==> src/rtl/fifo_packetizer.sv <==
// rtl/fifo_packetizer.sv - frames fixed-length fifo payloads as SYNC, SEQ, data, XOR checksum
// Single-entry registered output stage with valid/ready towards the TX side.
module fifo_packetizer #(
  parameter int                   DATASIZE    = 8,
  parameter int                   PAYLOAD_LEN = 16,
  parameter logic [DATASIZE-1:0]  SYNC_BYTE   = 8'hA5
) (
  input  logic                rclk,
  input  logic                rrst_n,
  input  logic [DATASIZE-1:0] rdata,
  input  logic                rempty,
  output logic                rinc,
  output logic [DATASIZE-1:0] odata,
  output logic                ovalid,
  input  logic                oready,
  output logic                osof,
  output logic                oeof
);

  localparam int CW = $clog2(PAYLOAD_LEN + 1);

  localparam logic [2:0] S_IDLE    = 3'd0;
  localparam logic [2:0] S_SYNC    = 3'd1;
  localparam logic [2:0] S_SEQ     = 3'd2;
  localparam logic [2:0] S_PAYLOAD = 3'd3;
  localparam logic [2:0] S_CHECK   = 3'd4;

  logic [2:0]          state;
  logic [7:0]          seq;
  logic [DATASIZE-1:0] chk;
  logic [CW-1:0]       count;
  logic                load_en;

  assign load_en = !ovalid || oready;

  // Pops only when the output stage can take the byte, so a pop always lands in odata.
  always_comb begin
    rinc = rrst_n && (state == S_PAYLOAD) && load_en && !rempty;
  end

  always_ff @(posedge rclk) begin
    if (!rrst_n) begin
      state  <= S_IDLE;
      seq    <= '0;
      chk    <= '0;
      count  <= '0;
      odata  <= '0;
      ovalid <= 1'b0;
      osof   <= 1'b0;
      oeof   <= 1'b0;
    end else begin
      case (state)
        S_IDLE: begin
          if (load_en) ovalid <= 1'b0;
          if (!rempty) state <= S_SYNC;
        end
        S_SYNC: begin
          if (load_en) begin
            odata  <= SYNC_BYTE;
            osof   <= 1'b1;
            oeof   <= 1'b0;
            ovalid <= 1'b1;
            chk    <= '0;
            state  <= S_SEQ;
          end
        end
        S_SEQ: begin
          if (load_en) begin
            odata  <= DATASIZE'(seq);
            osof   <= 1'b0;
            oeof   <= 1'b0;
            ovalid <= 1'b1;
            state  <= S_PAYLOAD;
          end
        end
        S_PAYLOAD: begin
          if (rinc) begin
            odata  <= rdata;
            osof   <= 1'b0;
            oeof   <= 1'b0;
            ovalid <= 1'b1;
            chk    <= chk ^ rdata;
            if (count == CW'(PAYLOAD_LEN - 1)) begin
              count <= '0;
              state <= S_CHECK;
            end else begin
              count <= count + 1'b1;
            end
          end else if (load_en) begin
            // Fifo ran dry mid-frame: let the held byte go and wait, never abort.
            ovalid <= 1'b0;
          end
        end
        S_CHECK: begin
          if (load_en) begin
            odata  <= chk;
            osof   <= 1'b0;
            oeof   <= 1'b1;
            ovalid <= 1'b1;
            seq    <= seq + 8'd1;
            state  <= S_IDLE;
          end
        end
        default: state <= S_IDLE;
      endcase
    end
  end

endmodule

==> config.mk <==
export PLATFORM = asap7
export DESIGN_NAME = fifo_packetizer
export DESIGN_NICKNAME = d
export VERILOG_FILES = /design/src/rtl/fifo_packetizer.sv
export SDC_FILE = /design/constraint.sdc
export NUM_CORES = 1
export LEC_CHECK = 0
export ABC_AREA = 1
export ABC_CLOCK_PERIOD_IN_PS = 544
export BUFFER_PORTS_ARGS = -buffer_cell BUFx2_ASAP7_75t_R
export CELL_PAD_IN_SITES_DETAIL_PLACEMENT = 0
export CELL_PAD_IN_SITES_GLOBAL_PLACEMENT = 1
export CORE_AREA = 1 1 9.5 9.7
export CORNER = TC
export CTS_BUF_LIST = BUFx16f_ASAP7_75t_R
export DETAILED_ROUTE_END_ITERATION = 12
export DIE_AREA = 0 0 10.5 10.7
export PLACE_DENSITY = 0.84
export SLEW_MARGIN = 20
export SYNTH_ARGS = -nofsm -noshare
export SYNTH_HDL_FRONTEND = slang
export SYNTH_SLANG_ARGS = --single-unit
==> constraint.sdc <==
# times in ps, capacitances in fF
create_clock -name rclk -period 544 [get_ports rclk]
set_input_delay 108.8 -clock rclk [delete_from_list [all_inputs] [get_ports rclk]]
set_output_delay 108.8 -clock rclk [all_outputs]
set_load 2 [all_outputs]
---- Word-level counts from Yosys, hierarchy flattened ----
Cells that the tools add are included.
storage, ports and cells
  memories ................................ 0
  memory bits (read-only) ................. 0
  word-level logic and storage cells ...... 72
  bits in latches ......................... 0
  memory bits (writable) .................. 0
  output and inout port bits .............. 12
  register bits after elaboration ......... 35
operators by class
  reduce and logical (&&, ||, !) cells .... 23
  bitwise gates (word level) .............. 1
  shifts and indexed selects .............. 0
  $add $sub $neg .......................... 2
  multiply operators ...................... 0
  equal/unequal tests ..................... 14
  mux-type cells .......................... 24
  $lt $le $gt $ge ......................... 0
  div/mod/pow operators ................... 0
operators by type and width
  operator                                                         number
  8-bit two-way mux                                                6
  8-bit case mux with 4 select lines                               1
  3-bit two-way mux                                                6
  8-bit case mux with 2 select lines                               1
  3-bit case mux with 5 select lines                               1
  2-bit != test, second input constant                             5
  1-bit case mux with 3 select lines                               3
  3-bit nonzero test                                               3
  8-bit by 1-bit adder with 8-bit output, second input constant    1
  2-bit by 1-bit != test with 1-bit output, second input constant  4
  4-bit AND reduction                                              2
  8-bit bitwise XOR                                                1
  3-bit by 2-bit == test with 1-bit output, second input constant  2
  2-bit AND reduction                                              3
  6-bit AND reduction                                              1
  5-bit by 1-bit adder with 5-bit output, second input constant    1
  5-bit by 4-bit == test with 1-bit output, second input constant  1
  1-bit two-way mux                                                5
  5-bit two-way mux                                                1
  5-bit AND reduction                                              1
  4-bit nonzero test                                               1
  2-bit OR reduction                                               2
  3-bit by 1-bit == test with 1-bit output, second input constant  1
  3-bit == test, second input constant                             1
  other kinds (7)                                                  10

---- Depth between registers and ports, before layout ----
Gate-level depths: netlist (run 1).
  word-level depth ........................ 6
  mapped depth ............................ 10
  depth with buffers taken out ............ 9

---- Worst setup path after synthesis (run 1) ----
No wires, ideal clock.
  kind .................................... input -> output
  start point ............................. input oready
  end point ............................... output rinc
  data required time ...................... 435.2 ps
  setup slack ............................. 189.3 ps
  path buffers ............................ 0
  cell stages on the path ................. 6
  arrival ................................. 245.9 ps
  path through ............................ NOR2x1 > INVx3 > NAND2x1 > INVx1 > NAND2x2 > INVx1
between the ends
  longest elaborated chain between the ends .. 3
RTL lines
  what                            line  source
  from (decl)                     15    input logic oready,
  1-bit logical OR                34    assign load_en = !ovalid || oready;
  1-bit logical AND (2 in a row)  38    rinc = rrst_n && (state == S_PAYLOAD) && load_en && !rempty;
  to (decl)                       12    output logic rinc,
Every way passes these cells.

---- Worst setup path in the final report (run 1) ----
  start point ............................. register state[1]
  end point ............................... output rinc
between the ends
  longest elaborated chain between the ends .. 4
RTL lines
  what                                      line  source
  from (decl)                               28    logic [2:0] state;
  from (signal assigned)                    43    state <= S_IDLE;
  from (signal assigned)                    55    if (!rempty) state <= S_SYNC;
  from (signal assigned)                    64    state <= S_SEQ;
  3-bit by 2-bit == test with 1-bit output  38
  1-bit logical AND (3 in a row)            38
Every way passes these cells.

==> results of run 1 <==
[sequential cells by signal, indices dropped and copies added, names as in the netlist]
name    count
odata       8
ovalid      1
osof        1
oeof        1
seq         8
count       5
state       3
chk         8
[per-layer routing]
metal | vias up | GRT usage, % | share of wire, %
M1 | 917 | - | -
M2 | 1122 | 14.2 | 41
M3 | 67 | 12.8 | 48
M4 | 14 | 2.13 | 7.6
M5 | 0 | 2.14 | 2.5
M6 | 0 | 0 | 0
M7 | - | 0 | 0
[layout by cell type, fill, tap and decap left out, types with 7 or more instances in the layout]
| cell type | instances |
|---|---|
| XNOR2x2 | 8 |
| NOR2x1 | 18 |
| DFFHQNx1 | 35 |
| OAI21x1 | 20 |
| NOR3x1 | 11 |
| BUFx2 | 23 |
| NAND3x1 | 25 |
| NAND2x1 | 29 |
| AO21x1 | 7 |
| AOI21x1 | 28 |
| INVx1 | 43 |
[kinds of logic (layout without fill, tap and decap cells)]
family,after synthesis,in the layout
compound gates,64,64
xor+xnor,9,9
simple gates,108,108
buf+inv,56,77
flops,35,35
[power breakdown]
group | leakage, nW | switching (mW) | internal (mW) | total, mW
clock network | 3.15 | 0.0334 | 0.0766 | 0.110
logic | 21.6 | 0.0962 | 0.0436 | 0.140
registers | 7.71 | 0.0142 | 0.0928 | 0.107
[path summary, 6_finish.rpt]
kind / slack, ps / from / to
setup / recovery: 135 / state[1] / rinc
hold / removal: 54 / count[3] / count[3]
hold reg to reg: 54 / count[3] / count[3]
setup reg to reg: 149 / state[0] / odata[3]
[stage by stage]
step | power, mW | cells | util (%) | cell area (um2) | hold WS (ps)
final | 0.357 | 355 | 55.7 | 39.3 | 54.1
after global routing | 0.369 | 355 | 55.7 | 39.3 | 57.8
after CTS | 0.360 | 355 | 55.7 | 39.3 | 54.6
after detailed placement | 0.250 | 347 | 52.8 | 37.2 | 54.4
after global placement | 0.248 | 347 | 52.8 | 37.2 | 53.4
after floorplan | 0.253 | 272 | - | 35.2 | 52.2
[cell type report]
cell class	count	area, um2	area share [%]
Clock inverter	2	0.102	0.260
Clock buffer	6	1.92	4.90
Multi-Input combinational cell	181	21.4	54.5
Sequential cell	35	10.2	26.0
Inverter	44	1.98	5.05
Tap cell	62	1.81	4.60
Timing Repair Buffer	25	1.85	4.72
==> impl_metrics.py, run 1 <==
metrics = {
    "run": {
        "drv_cap": 0,
    },
    "pwr": {
        "vdd_drop_max_v": 0.00274,
        "p_per_area_nw_per_um2": 9090,
        "p_leak_nw": 32.5,
    },
    "global_routing": {
        "grt_pass1_wl_um": 913,
        "grtUsageTotal_pct": 6.44,
        "grt_pass1_vias": 1980,
        "grt_max_degree": 29,
        "grt-ovfl-total": 0,
    },
    "setup_path": {
        "r2r_cells": 7,
        "max_stage_delay_ps": 102,
        "cp.depth": 6,
        "path_delay_family": "flip-flops",
        "critPathMostFrequentCell": "NAND2x2",
        "cp-end-kind": "output pin",
        "cp_data_arrival_time_ps": 300,
        "worstPathCellList": "INVx3 > NAND2x2 > NOR2x2 > NAND2x2 > INVx1 > BUFx2",
        "startpoint_type": "flip-flop",
        "cp_data_required_time_ps": 435,
        "cp_max_fo": 9,
        "cp_num_buf_inv": 3,
        "critPathKind": "flip-flop to output pin",
        "cp_slowest_cell": "DFFHQNx1",
    },
    "sta": {
        "min_period_ps": 409,
        "fmax_ghz": 2.45,
        "final_max_slew_viol_count": 0,
        "setup_viol": 0,
        "hold_violations": 0,
        "finalSetupTns_ps": 0,
        "finClkSkew_ps": 2.94,
        "min_period_over_period_pct": 75.2,
        "rsz0062_at_grt": "false",
        "worst_pin_slew_ps": 142,
        "relSlewSlack_pct": 55.5,
        "worst_slack_ps": 135,
    },
    "yosys": {
        "ys.flop_type": "DFFHQNx1",
        "synth_top_area_share_pct": 29.0,
        "syn-mean-instance-area_um2": 0.129,
        "yosys.area_share.simple_pct": 35.5,
        "synth-compound-area-share_pct": 21.2,
        "synthCells": 272,
        "synth_xor_area_share_pct": 4.10,
        "synth_comb_area_leader": "simple AND/OR/NAND/NOR gates",
        "synth_top_cells_by_count": "INVx1 (42), DFFHQNx1 (35), NAND2x1 (29), AOI21x1 (28), NAND3x1 (25)",
        "synth-async-reset-ratio_pct": 0,
        "synthTopCellsByArea": "DFFHQNx1 (29%), NAND3x1 (11%), AOI21x1 (9.3%)",
        "synth_cell_types": 26,
        "synthesis.nets": 284,
        "yosysTopAreaCell": "DFFHQNx1",
        "synth-seq-area-share_pct": 29.0,
        "ys_ff_latch": 35,
        "yosysMostFrequentCell": "INVx1",
        "yosys_warnings": 1,
        "synth_fa_ha_area_share_pct": 0,
        "synth_area_um2": 35.2,
    },
    "finish": {
        "nets": 304,
        "diodes": 0,
        "final_layout_size_suffix_gt1_share_pct": 20.8,
        "area_growth_pct": 11.6,
        "nFillCells": 388,
    },
    "route": {
        "wl_per_cell_um": 1.55,
        "m4WireLength_um": 42,
        "wl_m2_um": 228,
        "vias": 2120,
        "ant_nets": 0,
        "wl_m3_um": 264,
        "routed_wl_um": 550,
        "viasPerCell": 5.97,
        "drc": 0,
        "drtIter0Drc": 56,
        "dr.pass1.iters": 2,
    },
    "place": {
        "io_buffers": 23,
        "gp_congestion": 0.552,
        "hpwlAfterDp_um": 435,
        "preCtsSetupSlack_ps": 137,
    },
    "die": {
        "start_util_pct": 49.9,
        "row_count": 31,
        "fp.dieH_um": 10.7,
        "dieArea_um2": 112,
        "pin_count": 24,
        "die_width_um": 10.5,
        "core_area_um2": 70.5,
    },
    "clock_tree": {
        "cts-hold-fix-buffers": 0,
        "cts_buffers": 5,
        "path_clk_slew_ps": 11,
        "htree_num_levels": 2,
        "cts_max_path_buffers": 2,
        "cts_setup_buffers": 0,
        "cts-root-buf": "BUFx16f",
        "cts_sinks": 35,
        "worstSkewPairLatency_ps": 41,
        "cts_resized": 0,
        "tritoncts": "done",
    },
    "min_path": {
        "holdPathStages": 1,
        "hold_path_class": "flip-flop to flip-flop",
    },
    "status": {
        "outcome": "completed",
    },
}
Power figures use the tool's default switching activity.
==> run 2: changes to the inputs <==
--- a/config.mk
+++ b/config.mk
@@ -6,16 +6,16 @@
 export NUM_CORES = 1
 export LEC_CHECK = 0
 export ABC_AREA = 1
-export ABC_CLOCK_PERIOD_IN_PS = 544
+export ABC_CLOCK_PERIOD_IN_PS = 340
 export BUFFER_PORTS_ARGS = -buffer_cell BUFx2_ASAP7_75t_R
 export CELL_PAD_IN_SITES_DETAIL_PLACEMENT = 0
 export CELL_PAD_IN_SITES_GLOBAL_PLACEMENT = 1
-export CORE_AREA = 1 1 9.5 9.7
+export CORE_AREA = 1 1 10.2 10.4
 export CORNER = TC
 export CTS_BUF_LIST = BUFx16f_ASAP7_75t_R
 export DETAILED_ROUTE_END_ITERATION = 12
-export DIE_AREA = 0 0 10.5 10.7
-export PLACE_DENSITY = 0.84
+export DIE_AREA = 0 0 11.2 11.4
+export PLACE_DENSITY = 0.76
 export SLEW_MARGIN = 20
 export SYNTH_ARGS = -nofsm -noshare
 export SYNTH_HDL_FRONTEND = slang
==> constraint.sdc (replaced) <==
# times in ps, capacitances in fF
create_clock -name rclk -period 340 [get_ports rclk]
set_input_delay 68 -clock rclk [delete_from_list [all_inputs] [get_ports rclk]]
set_output_delay 68 -clock rclk [all_outputs]
set_load 2 [all_outputs]
==> run 2 against run 1 <==
Effect of this change:
- hold slack better by 0.51 ps
- routed wire length is 1.8% higher
- total power is 58% higher
==> impl_metrics.py, run 2 (same netlist as run 1, synthesis figures left out) <==
metrics = {
    "setup_path": {
        "r2r_cells": 7,
        "critPathKind": "flip-flop to output pin",
        "startpoint_type": "flip-flop",
        "cp_data_required_time_ps": 272,
        "cp-end-kind": "output pin",
        "cp_data_arrival_time_ps": 252,
        "cp_max_fo": 7,
    },
    "place": {
        "io_buffers": 23,
        "preCtsSetupSlack_ps": 28.6,
        "post_dp_cell_area_um2": 37.9,
        "gp_congestion": 0.568,
        "hpwlAfterDp_um": 451,
    },
    "sta": {
        "finalSetupTns_ps": 0,
        "setup_viol": 0,
        "fmax_ghz": 3.13,
        "rsz0062_at_grt": "false",
        "worst_slack_ps": 20.1,
        "final_max_slew_viol_count": 0,
        "min_period_ps": 320,
        "finClkSkew_ps": 2.26,
        "hold_violations": 0,
        "worst_pin_slew_ps": 138,
        "min_period_over_period_pct": 94.1,
        "relSlewSlack_pct": 57.0,
    },
    "die": {
        "start_util_pct": 42.0,
        "dieArea_um2": 128,
        "core_area_um2": 83.8,
        "pin_count": 24,
        "fp.dieH_um": 11.4,
        "row_count": 34,
        "die_width_um": 11.2,
    },
    "route": {
        "drtIter0Drc": 53,
        "ant_nets": 0,
        "wl_per_cell_um": 1.51,
        "viasPerCell": 5.95,
        "routed_wl_um": 560,
        "vias": 2208,
        "dr.pass1.iters": 2,
        "drc": 0,
    },
    "global_routing": {
        "grt_pass1_vias": 2075,
        "grt-ovfl-total": 0,
        "grtUsagem4_pct": 2.03,
        "grt_max_degree": 29,
        "m2_usage_pct": 13.8,
        "grtUsageTotal_pct": 5.70,
        "grt_pass1_wl_um": 953,
        "grt_busiest_layer": "M2",
        "grt_use_m3_pct": 10.3,
    },
    "clock_tree": {
        "htree_num_levels": 2,
        "cts_buffers": 5,
        "cts_max_path_buffers": 2,
        "tritoncts": "done",
        "cts-root-buf": "BUFx16f",
        "cts_sinks": 35,
        "worstSkewPairLatency_ps": 40,
        "path_clk_slew_ps": 10,
    },
    "finish": {
        "utilization_pct": 47.8,
        "final_common_cell": "INVx1",
        "area_growth_pct": 13.8,
        "nets": 314,
        "final_layout_size_suffix_gt1_share_pct": 23.1,
        "diodes": 0,
        "largest_registers": "chk: 8 flops, odata: 8 flops, seq: 8 flops",
        "fin_area_um2": 40.0,
        "final_cell_mix": "INVx1 (44), DFFHQNx1 (35), NAND2x1 (29)",
    },
    "min_path": {
        "hold_path_class": "flip-flop to flip-flop",
        "holdPathStages": 1,
    },
    "status": {
        "outcome": "completed",
    },
    "run": {
        "drv_cap": 0,
    },
    "pwr": {
        "p_per_area_nw_per_um2": 14100,
        "p_leak_nw": 33.7,
        "vdd_drop_max_v": 0.00364,
    },
}
[run 2: per-stage QoR]
step | hold slack [ps] | std cells | power, mW
final | 54.6 | 371 | 0.565
after floorplan | 52.2 | 272 | 0.405
after CTS | 54.6 | 367 | 0.564
after detailed placement | 54.4 | 359 | 0.411
after global placement | 53.5 | 359 | 0.411
after global routing | 58.2 | 371 | 0.583
[run 2: final cells by class]
type | count | area (um2)
repair buffers | 35 | 2.73
multi-input cells | 181 | 21.4
clock inverters | 3 | 0.146
clock buffers | 5 | 1.60
well taps | 68 | 1.98
flip-flops and latches | 35 | 10.2
fillers | 450 | 43.7
inverters | 44 | 1.98
[run 2: path summary, 6_finish.rpt]
path | from | end | slack [ps]
hold reg to reg | count[3] | count[3] | 55
hold / removal | count[3] | count[3] | 55
setup reg to reg | state[1] | odata[4] | 30
setup / recovery | ovalid | rinc | 20
[run 2: power breakdown]
part	total (mW)	switching, mW	leakage (nW)	internal (mW)
combinational	0.249	0.168	23.4	0.0810
sequential	0.162	0.0130	7.71	0.149
clock	0.155	0.0514	2.66	0.103
total	0.565	0.232	33.7	0.333
[run 2: layer usage]
metal  share of wire [%]  up-vias  wire [um]
M1                     -      937          -
M2                    43     1181        241
M3                    46       74        259
M4                   7.5       16         42
M5                   2.9        0         16
M6                     0        0          0
M7                     0        -          0
[run 2: what timing repair did]
action / CTS / global route
hold buffers: 0 / 0
setup endpoints to repair: 0 / 1
endpoints found under the hold margin: 0 / 0
setup buffers: 0 / 4
gates resized for setup: 0 / 0
[run 2: worst max-delay path, cell delays in order (launching register included)]
cell and delay (ps):
DFFHQNx1 61, NOR2x1 26, INVx3 19, NAND2x1 21, INVx1 21, NAND2x2 23
INVx1 16, BUFx2 25
==> run 3: changes to the inputs <==
--- a/config.mk
+++ b/config.mk
@@ -6,7 +6,7 @@
 export NUM_CORES = 1
 export LEC_CHECK = 0
 export ABC_AREA = 1
-export ABC_CLOCK_PERIOD_IN_PS = 340
+export ABC_CLOCK_PERIOD_IN_PS = 270
 export BUFFER_PORTS_ARGS = -buffer_cell BUFx2_ASAP7_75t_R
 export CELL_PAD_IN_SITES_DETAIL_PLACEMENT = 0
 export CELL_PAD_IN_SITES_GLOBAL_PLACEMENT = 1
==> constraint.sdc (replaced) <==
# times in ps, capacitances in fF
create_clock -name rclk -period 270 [get_ports rclk]
set_input_delay 54 -clock rclk [delete_from_list [all_inputs] [get_ports rclk]]
set_output_delay 54 -clock rclk [all_outputs]
set_load 2 [all_outputs]
==> run 3 against run 2 <==
Effect of this change:
- first-iteration DRC count down 49%
- die area did not move
- hold slack worse by 0.73 ps
- flip-flop and latch count did not move
- routed wire length up 5.9%
- critical path depth stayed put
- clock power increased by 26%
- combinational power up 59%
- final cell count up 6.5%
- worst setup slack worse by 14 ps
- register-to-register slack worse by 22 ps
- sequential share of layout area down 1.7 points
- critical path type unchanged
- critical endpoint unchanged
- largest cell class unchanged
- highest routed layer unchanged
==> impl_metrics.py, run 3 (same netlist as run 1, synthesis figures left out) <==
metrics = {
    "pwr": {
        "p_leak_nw": 39.6,
        "power_mw": 0.792,
        "p_per_area_nw_per_um2": 18400,
        "vdd_drop_max_v": 0.00744,
    },
    "sta": {
        "min_period_ps": 264,
        "fmax_ghz": 3.79,
        "hold_violations": 0,
        "relSlewSlack_pct": 62.1,
        "finClkSkew_ps": 3.20,
        "setup_viol": 0,
        "min_period_over_period_pct": 97.7,
        "worst_pin_slew_ps": 121,
        "final_max_slew_viol_count": 0,
        "rsz0062_at_grt": "false",
    },
    "clock_tree": {
        "cts-root-buf": "BUFx16f",
        "cts_sinks": 35,
        "cts_buffers": 5,
        "worstSkewPairLatency_ps": 41,
        "cts-hold-fix-buffers": 0,
        "tritoncts": "done",
        "htree_num_levels": 2,
        "path_clk_slew_ps": 12,
        "cts_max_path_buffers": 2,
    },
    "setup_path": {
        "cp_data_arrival_time_ps": 210,
        "critPathKind": "flip-flop to output pin",
        "worstPathCellList": "NOR2x2 > INVx3 > NAND2x2 > INVx2 > NAND2x2 > INVx2 > BUFx2",
        "r2r_cells": 8,
        "max_stage_delay_ps": 60,
        "path_delay_family": "flip-flops",
        "cp_num_buf_inv": 4,
        "cp_slowest_cell": "DFFHQNx1",
        "startpoint_type": "flip-flop",
        "cp_max_fo": 4,
        "cp-end-kind": "output pin",
        "cp_data_required_time_ps": 216,
        "cp.depth": 7,
    },
    "route": {
        "viasPerCell": 5.97,
        "drtIter0Drc": 27,
        "routed_wl_um": 593,
        "drc": 0,
        "vias": 2357,
        "wl_per_cell_um": 1.50,
        "dr.pass1.iters": 2,
        "ant_nets": 0,
    },
    "finish": {
        "final_common_cell": "INVx1",
        "final_cell_mix": "INVx1 (41), DFFHQNx1 (33), AOI21x1 (28)",
        "area_growth_pct": 22.5,
        "diodes": 0,
        "largest_registers": "chk: 8 flops, odata: 8 flops, seq: 8 flops",
        "nets": 338,
        "final_layout_size_suffix_gt1_share_pct": 32.1,
        "nFillCells": 438,
        "utilization_pct": 51.4,
    },
    "place": {
        "gp_congestion": 0.546,
        "io_buffers": 23,
        "hpwlAfterDp_um": 468,
    },
    "die": {
        "fp.dieH_um": 11.4,
        "die_width_um": 11.2,
        "row_count": 34,
        "dieArea_um2": 128,
        "pin_count": 24,
        "start_util_pct": 42.0,
        "core_area_um2": 83.8,
    },
    "global_routing": {
        "grt_pass1_vias": 2116,
        "grt-ovfl-total": 0,
        "grtUsageTotal_pct": 5.91,
        "grt_max_degree": 29,
        "grt_pass1_wl_um": 994,
    },
    "min_path": {
        "hold_path_class": "flip-flop to flip-flop",
        "holdPathStages": 1,
    },
    "status": {
        "outcome": "completed",
    },
    "run": {
        "drv_cap": 0,
    },
}
run 3: changes by cell type in the layout (fill, tap and decap cells not counted), moves of 3 or more:
cell    previous run  this run
INVx2              1         4
NOR2x1            18        14
BUFx3             12        27
INVx1             44        41
BUFx6f             0         8
NOR2x2             2         6
run 3: repair_timing:
item                       CTS  global route
pin swaps                    4             2
setup endpoints to repair    6            16
setup buffers               12             2
resized for setup            5             6
run 3: report_power, final:
part | internal, mW | switching, mW | leakage (nW)
combinational | 0.158 | 0.238 | 29.1
clock | 0.130 | 0.0662 | 2.69
sequential | 0.187 | 0.0119 | 7.81
total | 0.476 | 0.316 | 39.6
run 3: metal layers:
metal  part of all wire, %  global-route usage [%]  vias to the layer above  wire (um)
M6                       0                       0                        0          0
M4                     6.9                    1.91                       12         41
M5                     2.2                    1.50                        0         13
M2                      42                    13.7                     1276        249
M1                       -                       -                      985          -
M3                      49                    11.7                       84        288
M7                       0                       0                        -          0
run 3: final cells by class:
cell class / instances / area [um2] / share of cell area (%)
multi-input combinational: 181 / 21.7 / 50.5
inverter: 44 / 2.04 / 4.74
clock buffer: 5 / 1.60 / 3.72
timing repair buffer: 59 / 5.32 / 12.4
sequential: 35 / 10.2 / 23.8
clock inverter: 3 / 0.160 / 0.372
tap: 68 / 1.98 / 4.60
run 3: path summary, 6_finish.rpt:
check	from	slack (ps)	to
max reg2reg	state[1]	8	odata[1]
min	count[3]	54	count[3]
min reg2reg	count[3]	54	count[3]
max	ovalid	6	rinc
run 3: per-stage QoR:
step / cells / hold WS (ps) / worst slack, ps / cell area (um2) / setup TNS (ps)
global placement: 373 / 53.7 / 5.59 / 39.5 / 0
CTS: 393 / 54.2 / 1.83 / 42.7 / 0
global route: 395 / 57.5 / 0.0321 / 43.1 / 0
finish: 395 / 53.8 / 6.23 / 43.1 / 0
detailed placement: 373 / 54.1 / 3.63 / 39.5 / 0
floorplan: 272 / 52.2 / -7.22 / 35.3 / -37.2
